==> src/rtl/calc_key_sequencer.sv <==
// Keypad-to-arithmetic-unit sequencer: accumulates decimal entries and issues
// the A/B/R load strobes for a single "A op B =" calculation.
module calc_key_sequencer #(
  parameter int N = 8
) (
  input  logic         Clock,
  input  logic         ResetN,
  input  logic         KeyValid,
  input  logic [3:0]   KeyCode,
  output logic [N-1:0] Operand,
  output logic         LoadA,
  output logic         LoadB,
  output logic         LoadR,
  output logic         AddSub,
  output logic         ClearAU,
  output logic [N-1:0] Entry,
  output logic         ShowResult,
  output logic         Busy,
  output logic         EntryErr
);

  localparam logic [3:0] K_ADD = 4'd10;
  localparam logic [3:0] K_SUB = 4'd11;
  localparam logic [3:0] K_EQ  = 4'd12;
  localparam logic [3:0] K_CLR = 4'd13;

  typedef enum logic [2:0] {
    ENTER_A, LOAD_A, ENTER_B, LOAD_B, COMPUTE, RESULT
  } state_t;

  state_t     state;
  logic       clr_q;
  logic       is_digit;
  logic       is_clr;
  logic [N+3:0] nxt_entry;
  logic       ovf;

  assign is_digit  = KeyValid && (KeyCode <= 4'd9);
  assign is_clr    = KeyValid && (KeyCode == K_CLR);
  // Four guard bits hold the full Entry*10+d so overflow is exact.
  assign nxt_entry = ({4'b0, Entry} * (N+4)'(10)) + (N+4)'(KeyCode);
  assign ovf       = |nxt_entry[N+3:N];

  // The reset term reaches the arithmetic unit without waiting for a clock.
  assign ClearAU = ~ResetN | clr_q;

  always_ff @(posedge Clock or negedge ResetN) begin
    if (!ResetN) begin
      state      <= ENTER_A;
      Entry      <= '0;
      Operand    <= '0;
      AddSub     <= 1'b0;
      LoadA      <= 1'b0;
      LoadB      <= 1'b0;
      LoadR      <= 1'b0;
      ShowResult <= 1'b0;
      Busy       <= 1'b0;
      EntryErr   <= 1'b0;
      clr_q      <= 1'b0;
    end else begin
      LoadA <= 1'b0;
      LoadB <= 1'b0;
      LoadR <= 1'b0;
      clr_q <= 1'b0;
      if (is_clr) begin
        // Leaving LOAD_B/COMPUTE here drops any strobe not yet issued.
        state      <= ENTER_A;
        Entry      <= '0;
        Operand    <= '0;
        AddSub     <= 1'b0;
        EntryErr   <= 1'b0;
        ShowResult <= 1'b0;
        Busy       <= 1'b0;
        clr_q      <= 1'b1;
      end else begin
        case (state)
          ENTER_A: begin
            if (is_digit) begin
              if (ovf) EntryErr <= 1'b1;
              else     Entry    <= nxt_entry[N-1:0];
            end else if (KeyValid && (KeyCode == K_ADD || KeyCode == K_SUB)) begin
              Operand  <= Entry;
              AddSub   <= (KeyCode == K_SUB);
              Entry    <= '0;
              EntryErr <= 1'b0;
              LoadA    <= 1'b1;
              Busy     <= 1'b1;
              state    <= LOAD_A;
            end
          end
          LOAD_A: begin
            Busy  <= 1'b0;
            state <= ENTER_B;
          end
          ENTER_B: begin
            if (is_digit) begin
              if (ovf) EntryErr <= 1'b1;
              else     Entry    <= nxt_entry[N-1:0];
            end else if (KeyValid && KeyCode == K_EQ) begin
              Operand  <= Entry;
              Entry    <= '0;
              EntryErr <= 1'b0;
              LoadB    <= 1'b1;
              Busy     <= 1'b1;
              state    <= LOAD_B;
            end
          end
          LOAD_B: begin
            LoadR <= 1'b1;
            state <= COMPUTE;
          end
          COMPUTE: begin
            Busy       <= 1'b0;
            ShowResult <= 1'b1;
            state      <= RESULT;
          end
          RESULT: begin
            if (is_digit) begin
              Entry      <= N'(KeyCode);
              EntryErr   <= 1'b0;
              ShowResult <= 1'b0;
              state      <= ENTER_A;
            end
          end
          default: state <= ENTER_A;
        endcase
      end
    end
  end

endmodule

==> config.mk <==
export PLATFORM = asap7
export DESIGN_NAME = calc_key_sequencer
export DESIGN_NICKNAME = d
export VERILOG_FILES = /design/src/rtl/calc_key_sequencer.sv
export SDC_FILE = /design/constraint.sdc
export NUM_CORES = 1
export LEC_CHECK = 0
export BUFFER_PORTS_ARGS = -buffer_cell BUFx2_ASAP7_75t_R
export CORE_MARGIN = 3
export CORE_UTILIZATION = 52
export CORNER = TC
export DETAILED_ROUTE_END_ITERATION = 7
export PLACE_DENSITY_LB_ADDON = 0.05
export SLEW_MARGIN = 10
export SYNTH_ARGS = -nofsm -noshare
export SYNTH_HDL_FRONTEND = slang
export SYNTH_SLANG_ARGS = --single-unit
==> constraint.sdc <==
# times in ps, capacitances in fF
create_clock -name Clock -period 460 [get_ports Clock]
set_clock_uncertainty 15 [all_clocks]
set_input_delay 0 -clock Clock [delete_from_list [all_inputs] [get_ports Clock]]
set_output_delay 0 -clock Clock [all_outputs]
set_load 2 [all_outputs]
==> impl.org, run 1 <==
** Status
- Run status :: finished clean

** GRT
- Pin count of the biggest net entering global routing :: 28
- Via count of the first global-routing pass :: 1860
- First-pass GRT wire length :: 936 um
- GRT Overall Usage :: 0.0387
- GR Overflow Total :: 0

** Pwr
- Dividing total power by cell area gives a power density of 13700 nW/um^2.
- Reported leakage power :: 25.3 nW
- Peak VDD IR :: 2.86 mV

** Route
- Drc violations :: 0
- Number of DRC markers after the initial detailed-route iteration :: 43
- M3 WL post-DR :: 253 um
- Residual antenna-violating net count after detailed routing :: 0
- Number of vias in the routed layout :: 2092
- Highest layer used for signal routing :: M5
- Iteration count of the initial detailed-routing pass :: 3
- After detailed routing, the average wire length per cell comes to 1.75 um.
- After detailed routing, the number of vias per cell comes to 6.19.
- After detailed routing, the M4 layer carries 76 um of wire.
- Post-Route WL :: 590 um
- Routed length on M2 :: 248 um

** Place
- Post-Place Setup Slack :: 29.8 ps
- Input and output buffers added on the ports amount to 30.
- Summing all placed instances gives a cell area of 33.4 um^2.
- At the end of routability-driven placement, the weighted congestion stood at 0.508.
- Post-DP HPWL :: 478 um

** Worst hold path
- The startpoint identified for the worst hold timing path is KeyCode[3].
- The min-delay analysis places its worst path in the category in2reg.
- The worst hold path terminates at LoadA.
- The worst hold path passes through 4 cells.

** Finish
- Area growth, synth to finish :: 19.1%
- 0 antenna diodes ended up in the layout.
- Layout filler cell count :: 306
- Fraction of final layout cells with drive strength greater than 1 :: 0.371
- Post-layout instance area :: 35.0 um^2
- The final layout contains 297 nets.

** Clock network
- Post-CTS repair timing setup buffer count :: 0
- In this run the number of H-tree levels came out at 1.
- Clock tree synthesis found a total of 27 sinks.
- Number of buffers on the longest clock path :: 2
- Buffers inserted during clock tree synthesis total 3.
- For the worst-skew pair, the clock arrives at the later sink with an insertion delay of 54 ps.
- TritonCTS built the clock tree.
- Master cell of the clock root buffer :: BUFx2_ASAP7_75t_R
- Clock slew seen by the registers of the worst setup and hold paths :: 54 ps

** Die
- Measured along the y axis, the die boundary spans 13.5 um.
- Standard-cell rows :: 26
- The initial utilization of the core area, before any placement, comes to 0.561.
- Total Die Area :: 183 um^2
- The die is 13.5 um wide.
- Pin placement for this block handled 31 I/O pins.
- Core Box Area :: 52.3 um^2

** Synthesis
- Dividing the synthesized area by the synthesized cell count gives 0.137 um^2.
- In the synthesized netlist, the number of instances is 215.
- In this run the cell area of the synthesized design comes to 29.4 um^2.
- For this run, the number of Yosys warnings is 1.
- Proportion of synthesized flip-flops having asynchronous set or reset :: 1.00
- Of the synthesized area, sequential elements account for 0.349.
- In the synthesized netlist the dominant register cell turns out to be DFFASRHQNx1_ASAP7_75t_R.
- Yosys cell types :: 38
- Seq cells post-synth :: 27

** Worst setup path
- For flop-to-flop paths, the worst setup slack is 18 ps.
- At the worst endpoint, the arrival time is 463 ps.
- Type of the worst setup path :: reg2reg
- Tracing the worst setup path back leads to its startpoint at Entry[1].
- The worst register-to-register path begins at Entry[1].
- Crit end category :: register
- Data required time of the worst path :: 481 ps
- Max FO, Critical Path :: 8
- Number of cells traversed by the worst register-to-register path :: 10
- Capturing point of the worst reg2reg path :: Entry[2]
- The worst setup path is launched from a register.

** STA
- At the pin with the least slew margin, the transition time is 119 ps.
- Max-slew headroom :: 0.629
- Final hold viol count :: 0
- The clock period could shrink to 442 ps.
- Final period utilization :: 0.960
- Smallest setup slack after layout :: 18.4 ps
- Top achievable clock speed :: 2260 MHz
- Setup violations remaining at the end of the flow were counted as 0.
- Setup total negative slack on the finished layout was measured at 0 ps.
- Pins Over Slew Limit :: 0
- Setup repair after global routing left no endpoint under its margin.

** Run
- Reported max-cap violation count :: 0
Yosys cell counts, types with 5 or more instances:
master	n	area, um^2
INVx1_ASAP7_75t_R	36	1.57
DFFASRHQNx1_ASAP7_75t_R	27	10.2
AO21x1_ASAP7_75t_R	14	1.22
OAI22x1_ASAP7_75t_R	11	1.60
XNOR2x2_ASAP7_75t_R	11	1.76
NAND2x1_ASAP7_75t_R	10	0.875
AND2x2_ASAP7_75t_R	8	0.700
AND3x1_ASAP7_75t_R	8	0.700
AOI21x1_ASAP7_75t_R	8	0.933
NOR2x1_ASAP7_75t_R	7	0.612
OA21x2_ASAP7_75t_R	7	0.714
OR3x1_ASAP7_75t_R	7	0.612
BUFx2_ASAP7_75t_R	6	0.437
BUFx6f_ASAP7_75t_R	5	0.729
XOR2x2_ASAP7_75t_R	5	0.802
cell usage in the layout, fill, tap and decap left out, types with 5 or more instances in the layout:
| master | instances |
|---|---|
| AND2x2_ASAP7_75t_R | 8 |
| AND3x1_ASAP7_75t_R | 8 |
| AO21x1_ASAP7_75t_R | 14 |
| AOI21x1_ASAP7_75t_R | 8 |
| BUFx2_ASAP7_75t_R | 51 |
| BUFx3_ASAP7_75t_R | 9 |
| DFFASRHQNx1_ASAP7_75t_R | 27 |
| INVx1_ASAP7_75t_R | 36 |
| NAND2x1_ASAP7_75t_R | 10 |
| NOR2x1_ASAP7_75t_R | 7 |
| OA21x2_ASAP7_75t_R | 7 |
| OAI22x1_ASAP7_75t_R | 11 |
| OR3x1_ASAP7_75t_R | 7 |
| TIEHIx1_ASAP7_75t_R | 27 |
| XNOR2x2_ASAP7_75t_R | 11 |
| XOR2x2_ASAP7_75t_R | 5 |
routing by layer:
layer,GRT usage,up-vias
M7,0,-
M6,0,0
M5,0.00688,0
M4,0.0155,14
M3,0.0679,106
M2,0.0977,1147
M1,-,825
state kept, by name, summed over array words and instances (netlist names):
name	flops
AddSub	1
Busy	1
Entry	8
EntryErr	1
LoadA	1
LoadB	1
LoadR	1
Operand	8
ShowResult	1
clr_q	1
state	3
worst max-delay path by stage:
stage	to	slack (ps)	cells past startpoint
finish	Entry[2]	18	10
global route	Entry[2]	5	10
CTS	Entry[2]	21	10
detailed placement	Entry[3]	30	10
global placement	Entry[3]	32	10
floorplan	Entry[5]	10	13
per-stage QoR:
stage          cells  total power [mW]  utilization  hold slack (ps)
2_1_floorplan    241             0.419            -            -36.2
5_1_grt          338             0.500        0.669             1.63
6_report         338             0.479        0.669            0.713
3_5_place_dp     316             0.451        0.638             10.1
3_3_place_gp     316             0.448        0.638             9.72
4_1_cts          338             0.483        0.669             1.59
worst max-delay path, stage by stage, from the launching register on:
cell and delay [ps]:
DFFASRHQNx1_ASAP7_75t_R 71, BUFx3_ASAP7_75t_R 30, INVx1_ASAP7_75t_R 24, FAx1_ASAP7_75t_R 50, INVx1_ASAP7_75t_R 29, AO31x2_ASAP7_75t_R 25, OA31x2_ASAP7_75t_R 34, NAND3x1_ASAP7_75t_R 23
OA211x2_ASAP7_75t_R 44, OA21x2_ASAP7_75t_R 44, AO32x1_ASAP7_75t_R 30
final cells by class:
type / count / area, um^2 / area share
clock buffers: 3 / 0.219 / 0.00625
clock inverters: 1 / 0.0875 / 0.00250
inverters: 39 / 1.79 / 0.0513
multi-input cells: 132 / 15.7 / 0.448
flip-flops and latches: 27 / 10.2 / 0.293
well taps: 52 / 1.52 / 0.0434
tie cells: 27 / 1.18 / 0.0338
repair buffers: 57 / 4.29 / 0.123
repair_timing:
item                                   4_1_cts  5_1_grt
gates resized for setup                      0        0
endpoints found under the hold margin       41        0
hold buffers                                18        0
where the power goes:
part / leakage, nW / internal, mW / switching (mW)
logic: 20.9 / 0.155 / 0.168
clock network: 0.307 / 0.00793 / 0.0225
registers: 4.10 / 0.0939 / 0.0314
cells by family (layout without fill, tap and decap cells):
family                     count (synthesis)  after routing  share of synthesized area
AOI/OAI and AO/OA                         61             61                      0.258
xor gates and xnor gates                  16             16                     0.0874
adders and majority gates                  4              4                     0.0253
buffers and inverters                     55            100                      0.117
DFF                                       27             27                      0.349
other                                      1             27                    0.00149
and+or+nand+nor                           51             51                      0.163
(Power assumes the default switching activity.)
==> inputs of run 2 (changes only) <==
--- a/config.mk
+++ b/config.mk
@@ -5,7 +5,7 @@
 export SDC_FILE = /design/constraint.sdc
 export NUM_CORES = 1
 export LEC_CHECK = 0
-export BUFFER_PORTS_ARGS = -buffer_cell BUFx2_ASAP7_75t_R
+export BUFFER_PORTS_ARGS = -buffer_cell BUFx4_ASAP7_75t_R
 export CORE_MARGIN = 3
 export CORE_UTILIZATION = 52
 export CORNER = TC
==> run 2 against run 1 <==
  * Sequential share of layout area down 0.61 points
  * Critical endpoint is now Entry[3]
  * Largest power group unchanged
  * Combinational power up 6%
  * Final cell count down 0.59%
  * Via count up 1.3%
  * Routed wire length up 0.85%
  * Count of clock-buffer cells in the layout up 1
  * Setup slack worse by 0.65 ps
  * Sequential cell count unchanged
  * Largest cell class unchanged
  * Non-clock buffer count down 2
  * Sequential power about the same
  * First-iteration DRC count up 14%
==> impl.org, run 2 (same netlist as run 1, synthesis figures left out) <==
** STA
- The fmax came to 2260 MHz (about the same).
- The final number of hold-violating endpoints came to 0 (unchanged).
- RSZ-0062 raised after global routing: false (unchanged).
- Final hold slack :: 3.04 ps (was 0.713 ps)
- The minimum period implied by the final worst setup slack was 442 ps (about the same).
- Worst Tran Pin Value :: 118 ps (was 119 ps)
- The sum of negative setup slack is 0 ps (unchanged).
- The final number of setup-violating endpoints came to 0 (unchanged).
- The period utilization came to 0.961 (was 0.960).
- The final-report max-slew violation count is 0 (unchanged).
- The worst setup margin was 17.8 ps (was 18.4 ps).
- The worst slew slack as a fraction of its limit is 0.630 (was 0.629).

** Finish
- Most frequent cells in the layout: INVx1_ASAP7_75t_R (36), BUFx4_ASAP7_75t_R (30), DFFASRHQNx1_ASAP7_75t_R (27), TIEHIx1_ASAP7_75t_R (27), BUFx2_ASAP7_75t_R (18) (was BUFx2_ASAP7_75t_R (51), INVx1_ASAP7_75t_R (36), DFFASRHQNx1_ASAP7_75t_R (27), TIEHIx1_ASAP7_75t_R (27), AO21x1_ASAP7_75t_R (14)).
- The number of filler instances in the final layout came to 306 (unchanged).
- # diodes :: 0 (unchanged)
- Final cell utilization of the core :: 0.683 (was 0.669)
- Most common cell after layout, fill and taps aside :: INVx1_ASAP7_75t_R (was BUFx2_ASAP7_75t_R)
- Largest registers ranked by flip-flop count: Entry: 8 flops, Operand: 8 flops, state: 3 flops (unchanged).
- The net total in the final layout came to 295 (was 297).
- Fraction of final layout cells with drive strength greater than 1 :: 0.366 (was 0.371)
- The area added between synthesis and finish is 21.6% (was 19.1%).

** Worst setup path
- The sum of buffers and inverters on the critical path was 0 (was 3).
- The kind of capture point of the worst setup path was a register (unchanged).
- CP cell instances: NOR2x1, AND2x2, FAx1, AOI21x1, AO32x1, AO21x1, AO21x1, OA211x2, OA21x2, AO32x1 (was BUFx3, INVx1, FAx1, INVx1, AO31x2, OA31x2, NAND3x1, OA211x2, OA21x2, AO32x1).
- The type of the worst setup path was reg2reg (unchanged).
- The kind of start point of the critical path is a register (unchanged).
- CP max-delay cell :: DFFASRHQNx1_ASAP7_75t_R (unchanged)
- Data required time of the worst path :: 493 ps (was 481 ps)
- The peak per-stage delay on the critical path is 86 ps (was 71 ps).
- The family of cells with the greatest summed delay on the critical path is compound AO/OA/AOI/OAI gates (unchanged).
- Worst endpoint data arrival time :: 475 ps (was 463 ps)
- The register-to-register setup slack is 18 ps (about the same).
- The maximum net fanout on the critical path came to 8 (unchanged).

** Pwr
- The switching power summed over all nets was 0.221 mW (was 0.222 mW).
- Power share of the combinational group :: 0.690 (was 0.675)
- Fraction of power consumed by sequential logic :: 0.252 (was 0.262)
- The internal power summed over all cells came to 0.273 mW (was 0.257 mW).
- The overall power after layout came to 0.494 mW (was 0.479 mW).
- The portion of total power attributed to the clock network is 0.058 (was 0.064).
- Peak VDD IR :: 3.12 mV (was 2.86 mV)
- The net switching fraction of the power is 0.447 (was 0.463).
- The power density normalized to cell area was 13800 nW/um^2 (was 13700 nW/um^2).
- The standby leakage power came to 27.4 nW (was 25.3 nW).

** Route
- The total number of vias was 2120 (was 2092).
- The per-cell routed wire length is 1.77 um (was 1.75 um).
- The final routed DRC violation total is 0 (unchanged).
- Iteration count of the initial detailed-routing pass :: 3 (unchanged)
- Post-Route WL :: 595 um (was 590 um)
- Number of DRC markers after the initial detailed-route iteration :: 49 (was 43)
- Detail-routed via count per cell :: 6.31 (was 6.19)
- The remaining antenna violation count was 0 (unchanged).

** Clock network
- The clock tree from TritonCTS was built (unchanged).
- The total clock sinks came to 27 (unchanged).
- Number of buffers on the longest clock path :: 2 (unchanged)
- The number of buffers created by CTS came to 3 (unchanged).
- The clock root buffer was BUFx2_ASAP7_75t_R (unchanged).
- Clock latency on the worst-skew pair :: 51 ps (was 54 ps)
- # H-tree levels :: 1 (unchanged)
- The clock transition at the registers of the reported paths was 45 ps (was 54 ps).

** GRT
- Via count of the first global-routing pass :: 1820 (was 1860)
- The remaining global-route overflow came to 0 (unchanged).
- First-pass GRT wire length :: 943 um (was 936 um)
- The combined global-route utilization of all metal layers came to 0.0390 (was 0.0387).
- The maximum number of pins on one net before global-route repair is 28 (unchanged).

** Die
- The core outline area was 52.3 um^2 (unchanged).
- The die area came to 183 um^2 (unchanged).
- Horizontal die dimension :: 13.5 um (unchanged)
- The count of standard-cell rows came to 26 (unchanged).
- The top-level port count came to 31 (unchanged).
- The height of the chip is 13.5 um (unchanged).
- The effective utilization at floorplan is 0.561 (unchanged).

** Place
- The worst setup slack after placement is 13.6 ps (was 29.8 ps).
- The count of input and output buffers was 30 (unchanged).
- The placed wire-length estimate is 471 um (was 478 um).
- GP Congestion :: 0.515 (was 0.508)

** Worst hold path
- Worst min-delay path category :: in2reg (unchanged)

** Run
- Reported max-cap violation count :: 0 (unchanged)

** Status
- Run status :: finished clean (unchanged)
[run 2: cell count changes in the layout (fill, tap and decap cells not counted)]
cell,previous run,this run
BUFx2_ASAP7_75t_R,51,18
BUFx3_ASAP7_75t_R,9,11
BUFx4_ASAP7_75t_R,0,30
INVx4_ASAP7_75t_R,1,0
[run 2: tightest hold or removal path, stage by stage]
cell	delay, ps
BUFx2_ASAP7_75t_R	15
BUFx4_ASAP7_75t_R	25
OA211x2_ASAP7_75t_R	33
AO22x2_ASAP7_75t_R	19
[run 2: power by group through the flow]
stage | Sequential [mW] | Combinational [mW] | Clock (mW)
final | 0.125 | 0.341 | 0.0288
after global routing | 0.127 | 0.356 | 0.0305
after CTS | 0.125 | 0.341 | 0.0289
after detailed placement | 0.127 | 0.338 | 0
after global placement | 0.127 | 0.335 | 0
after floorplan | 0.113 | 0.307 | 0
[run 2: repair_timing]
action / 4_1_cts / 5_1_grt
endpoints found under the setup margin: 0 / 5
setup buffers: 0 / 3
resized for setup: 0 / 0
hold endpoints to repair: 40 / 0
hold buffers: 14 / 0
[run 2: through the flow]
stage / instances / instance area [um^2]
2_1_floorplan: 241 / 30.5
3_3_place_gp: 315 / 34.1
3_5_place_dp: 315 / 34.1
4_1_cts: 333 / 35.5
5_1_grt: 336 / 35.7
6_report: 336 / 35.7
[run 2: layout make-up]
type	count	area (um^2)	area share
flip-flops and latches	27	10.2	0.287
multi-input cells	132	15.7	0.438
well taps	52	1.52	0.0424
repair buffers	55	5.04	0.141
clock buffers	4	0.292	0.00816
tie cells	27	1.18	0.0331
inverters	39	1.79	0.0502
[run 2: metal layers]
layer  share of wire  wire (um)  vias up  global-route usage
M7                 0          0        -                   0
M6                 0          0        0                   0
M5             0.025         15        0             0.00821
M4              0.13         75       16              0.0155
M3              0.43        258      132              0.0679
M2              0.41        245     1151              0.0982
M1                 -          -      821                   -
[run 2: worst paths after layout]
kind | from | endpoint | cells past startpoint
setup / recovery | Entry[0] | Entry[3] | 10
hold / removal | KeyCode[0] | Entry[0] | 4
setup reg to reg | Entry[0] | Entry[3] | 10
hold reg to reg | Operand[5] | Operand[5] | 1
max in group asynchronous | ResetN | Entry[3] | 5
min in group asynchronous | ResetN | LoadA | 5
==> inputs of run 3 (changes only) <==
--- a/config.mk
+++ b/config.mk
@@ -6,12 +6,13 @@
 export NUM_CORES = 1
 export LEC_CHECK = 0
 export BUFFER_PORTS_ARGS = -buffer_cell BUFx4_ASAP7_75t_R
-export CORE_MARGIN = 3
+export CORE_ASPECT_RATIO = 0.9
+export CORE_MARGIN = 1.2
 export CORE_UTILIZATION = 52
 export CORNER = TC
 export DETAILED_ROUTE_END_ITERATION = 7
 export PLACE_DENSITY_LB_ADDON = 0.05
-export SLEW_MARGIN = 10
+export SLEW_MARGIN = 30
 export SYNTH_ARGS = -nofsm -noshare
 export SYNTH_HDL_FRONTEND = slang
 export SYNTH_SLANG_ARGS = --single-unit
==> run 3 against run 2 <==
  * Combinational power is essentially flat
  * Global-route usage grew 3.4 points
  * Sequential share of layout area shrank 0.21 points
  * Final cell count grew 0.60%
  * Cell area grew 0.73%
  * Count of clock-buffer cells in the layout shrank 1
  * Total power grew 0.39%
  * Sequential cell count is the same
  * Clock power grew 5%
  * Maximum frequency grew 0.58%
  * Non-clock buffer count grew 4
  * Register-to-register slack gained 3 ps
==> impl.org, run 3 (same netlist as run 1, synthesis figures left out) <==
** Route
- M4 wire length :: 56 um (was 75 um)
- Drc violations :: 0 (unchanged)
- Iteration count of the initial detailed-routing pass :: 4 (was 3)
- The remaining antenna violation count is 0 (unchanged).
- The total number of vias was 2173 (was 2120).
- Post-Route WL :: 564 um (was 595 um)
- The total routed wire length on the M2 layer came to 248 um (was 245 um).
- Per-cell routed wire length :: 1.67 um (was 1.77 um)
- Number of DRC markers after the initial detailed-route iteration :: 55 (was 49)
- The number of vias per cell is 6.43 (was 6.31).
- M3 WL post-DR :: 245 um (was 258 um)

** Die
- The top-level port count came to 31 (unchanged).
- Total Die Area :: 98.3 um^2 (was 183 um^2)
- Horizontal die dimension :: 10.3 um (was 13.5 um)
- The count of standard-cell rows came to 25 (was 26).
- Starting density of the core :: 0.556 (was 0.561)
- Core Box Area :: 52.9 um^2 (was 52.3 um^2)
- The height of the chip is 9.53 um (was 13.5 um).

** Clock network
- The maximum count of clock buffers along a single path was 2 (unchanged).
- The H-tree depth is 1 (unchanged).
- The clock root buffer was BUFx2_ASAP7_75t_R (unchanged).
- The clock transition at the registers of the reported paths came to 52 ps (was 45 ps).
- Clock sink total :: 27 (unchanged)
- Number of cells upsized or downsized after cts :: 0 (unchanged)
- Clock tree from TritonCTS :: built (unchanged)
- The number of buffers created by CTS was 3 (unchanged).
- The clock insertion delay at the later pin of the skew report was 54 ps (was 51 ps).

** Finish
- Fraction of final layout cells with drive strength greater than 1 :: 0.375 (was 0.366)
- Most frequent cells in the layout :: INVx1_ASAP7_75t_R (36), BUFx4_ASAP7_75t_R (30), DFFASRHQNx1_ASAP7_75t_R (27), TIEHIx1_ASAP7_75t_R (27), BUFx2_ASAP7_75t_R (20) (was INVx1_ASAP7_75t_R (36), BUFx4_ASAP7_75t_R (30), DFFASRHQNx1_ASAP7_75t_R (27), TIEHIx1_ASAP7_75t_R (27), BUFx2_ASAP7_75t_R (18))
- Most common cell after layout, fill and taps aside :: INVx1_ASAP7_75t_R (unchanged)
- Largest registers ranked by flip-flop count :: Entry: 8 flops, Operand: 8 flops, state: 3 flops (unchanged)
- The number of antenna diodes came to 0 (unchanged).
- Area growth, synth to finish :: 22.5% (was 21.6%)
- The net total in the final layout was 299 (was 295).
- The post-route core utilization was 0.681 (was 0.683).
- The final instance count without filler cells came to 338 (was 336).

** STA
- The fmax is 2270 MHz (was 2260 MHz).
- The final number of hold-violating endpoints came to 0 (unchanged).
- The sum of negative setup slack is 0 ps (unchanged).
- RSZ-0062 raised after global routing :: false (unchanged)
- Smallest setup slack after layout :: 20.3 ps (was 17.8 ps)
- The minimum period implied by the final worst setup slack came to 440 ps (was 442 ps).
- Final setup violation count :: 0 (unchanged)
- The transition time at the pin with the least slew margin came to 116 ps (was 118 ps).
- Final hold slack :: 1.28 ps (was 3.04 ps)
- The period utilization was 0.956 (was 0.961).
- Max-slew headroom :: 0.638 (was 0.630)
- Pins Over Slew Limit :: 0 (unchanged)

** GRT
- Via count of the first global-routing pass :: 1985 (was 1820)
- The global-route wire length before repair is 944 um (was 943 um).
- GRT Overall Usage :: 0.0730 (was 0.0390)
- Pin count of the biggest net entering global routing :: 28 (unchanged)
- GR Overflow Total :: 0 (unchanged)

** Run
- The reported max-cap violation count is 0 (unchanged).

** Worst setup path
- The kind of capture point of the worst setup path was a register (unchanged).
- Data required time of the worst path :: 477 ps (was 493 ps)
- Critical Path Start Type :: register (unchanged)
- The slowest cell on the critical path was DFFASRHQNx1_ASAP7_75t_R (unchanged).
- Max FO, Critical Path :: 13 (was 8)
- Type of the worst setup path :: reg2reg (unchanged)
- Worst reg-to-reg setup slack :: 20 ps (was 18 ps)
- The cell depth of the worst flop-to-flop path is 10 (unchanged).
- Capturing point of the worst reg2reg path :: Entry[6] (was Entry[3])
- Among the stages of the critical path, the cell type that occurs most often is AO21x1_ASAP7_75t_R.
- CP cell instances: BUFx3, NOR2x1, FAx1, AOI21x1, AO32x1, AO21x1, AO21x1, OA211x2, OA21x2, OAI22x1 (was NOR2x1, AND2x2, FAx1, AOI21x1, AO32x1, AO21x1, AO21x1, OA211x2, OA21x2, AO32x1).
- Max incr delay on CP :: 73 ps (was 86 ps)
- The launch point of the worst reg-to-reg path is Entry[3] (was Entry[0]).
- Worst endpoint data arrival time :: 457 ps (was 475 ps)

** Worst hold path
- Destination of the worst hold path :: LoadA (was Entry[0])
- The worst hold path stage count is 4 (unchanged).
- Worst min-delay path category :: in2reg (unchanged)
- Start point of the worst min-delay path :: KeyValid (was KeyCode[0])

** Place
- Number of cells after detailed placement :: 314 (was 315)
- Post-Place Setup Slack :: 15.3 ps (was 13.6 ps)
- Number of buffer cells added on primary ports :: 30 (unchanged)
- Post-DP HPWL :: 415 um (was 471 um)
- GP Congestion :: 0.526 (was 0.515)

** Pwr
- Peak VDD IR :: 3.12 mV (about the same)
- The power density normalized to cell area came to 13800 nW/um^2 (about the same).
- The standby leakage power was 27.8 nW (was 27.4 nW).

** Status
- Run status :: finished clean (unchanged)
run 3: changes by cell type in the layout (fill, tap and decap cells not counted):
cell,change
BUFx3_ASAP7_75t_R,+1
BUFx2_ASAP7_75t_R,+2
INVx4_ASAP7_75t_R,+1
run 3: report_power, final:
| part | switching [mW] | total [mW] | internal, mW |
|---|---|---|---|
| registers | 0.0290 | 0.123 | 0.0939 |
| clock network | 0.0224 | 0.0303 | 0.00792 |
| logic | 0.171 | 0.343 | 0.172 |
run 3: worst max path at each step:
stage,startpoint,to,slack [ps],depth (start not counted)
4_1_cts,Entry[2],Entry[1],12,10
6_report,Entry[3],Entry[6],20,10
2_1_floorplan,Entry[2],Entry[5],10,13
3_3_place_gp,Entry[2],Entry[1],22,10
5_1_grt,Entry[3],Entry[6],5,10
3_5_place_dp,Entry[2],Entry[1],15,10
run 3: through the flow:
step	instance area, um^2	power, mW
floorplan	30.5	0.419
global placement	34.2	0.462
detailed placement	34.2	0.463
CTS	35.7	0.494
global route	36.0	0.518
finish	36.0	0.496
run 3: final cells by class:
type | instances | area [um^2]
multi-input combinational | 132 | 15.7
tie | 27 | 1.18
inverter | 39 | 1.79
clock buffer | 3 | 0.219
timing repair buffer | 59 | 5.35
tap | 50 | 1.46
clock inverter | 1 | 0.0875
fill | 318 | 16.9
sequential | 27 | 10.2
run 3: critical path, delay by kind of cell, from the launching register on:
kind / cells / cell delay (ps)
AO/OA/AOI/OAI: 7 / 211
adder cells (fa/ha/maj): 1 / 51
buffers and inverters: 1 / 40
flip-flops: 1 / 73
AND/OR/NAND/NOR: 1 / 23
run 3: what timing repair did:
action                     4_1_cts  5_1_grt
hold buffers                    17        0
setup endpoints to repair        0        8
hold endpoints to repair        40        0
setup buffers                    0        3
run 3: routing by layer:
metal / GRT usage / up-vias / part of all wire
M1: - / 829 / -
M2: 0.194 / 1178 / 0.44
M3: 0.129 / 151 / 0.43
M4: 0.0125 / 15 / 0.099
M5: 0.0197 / 0 / 0.025
M6: 0 / 0 / 0
M7: 0 / - / 0
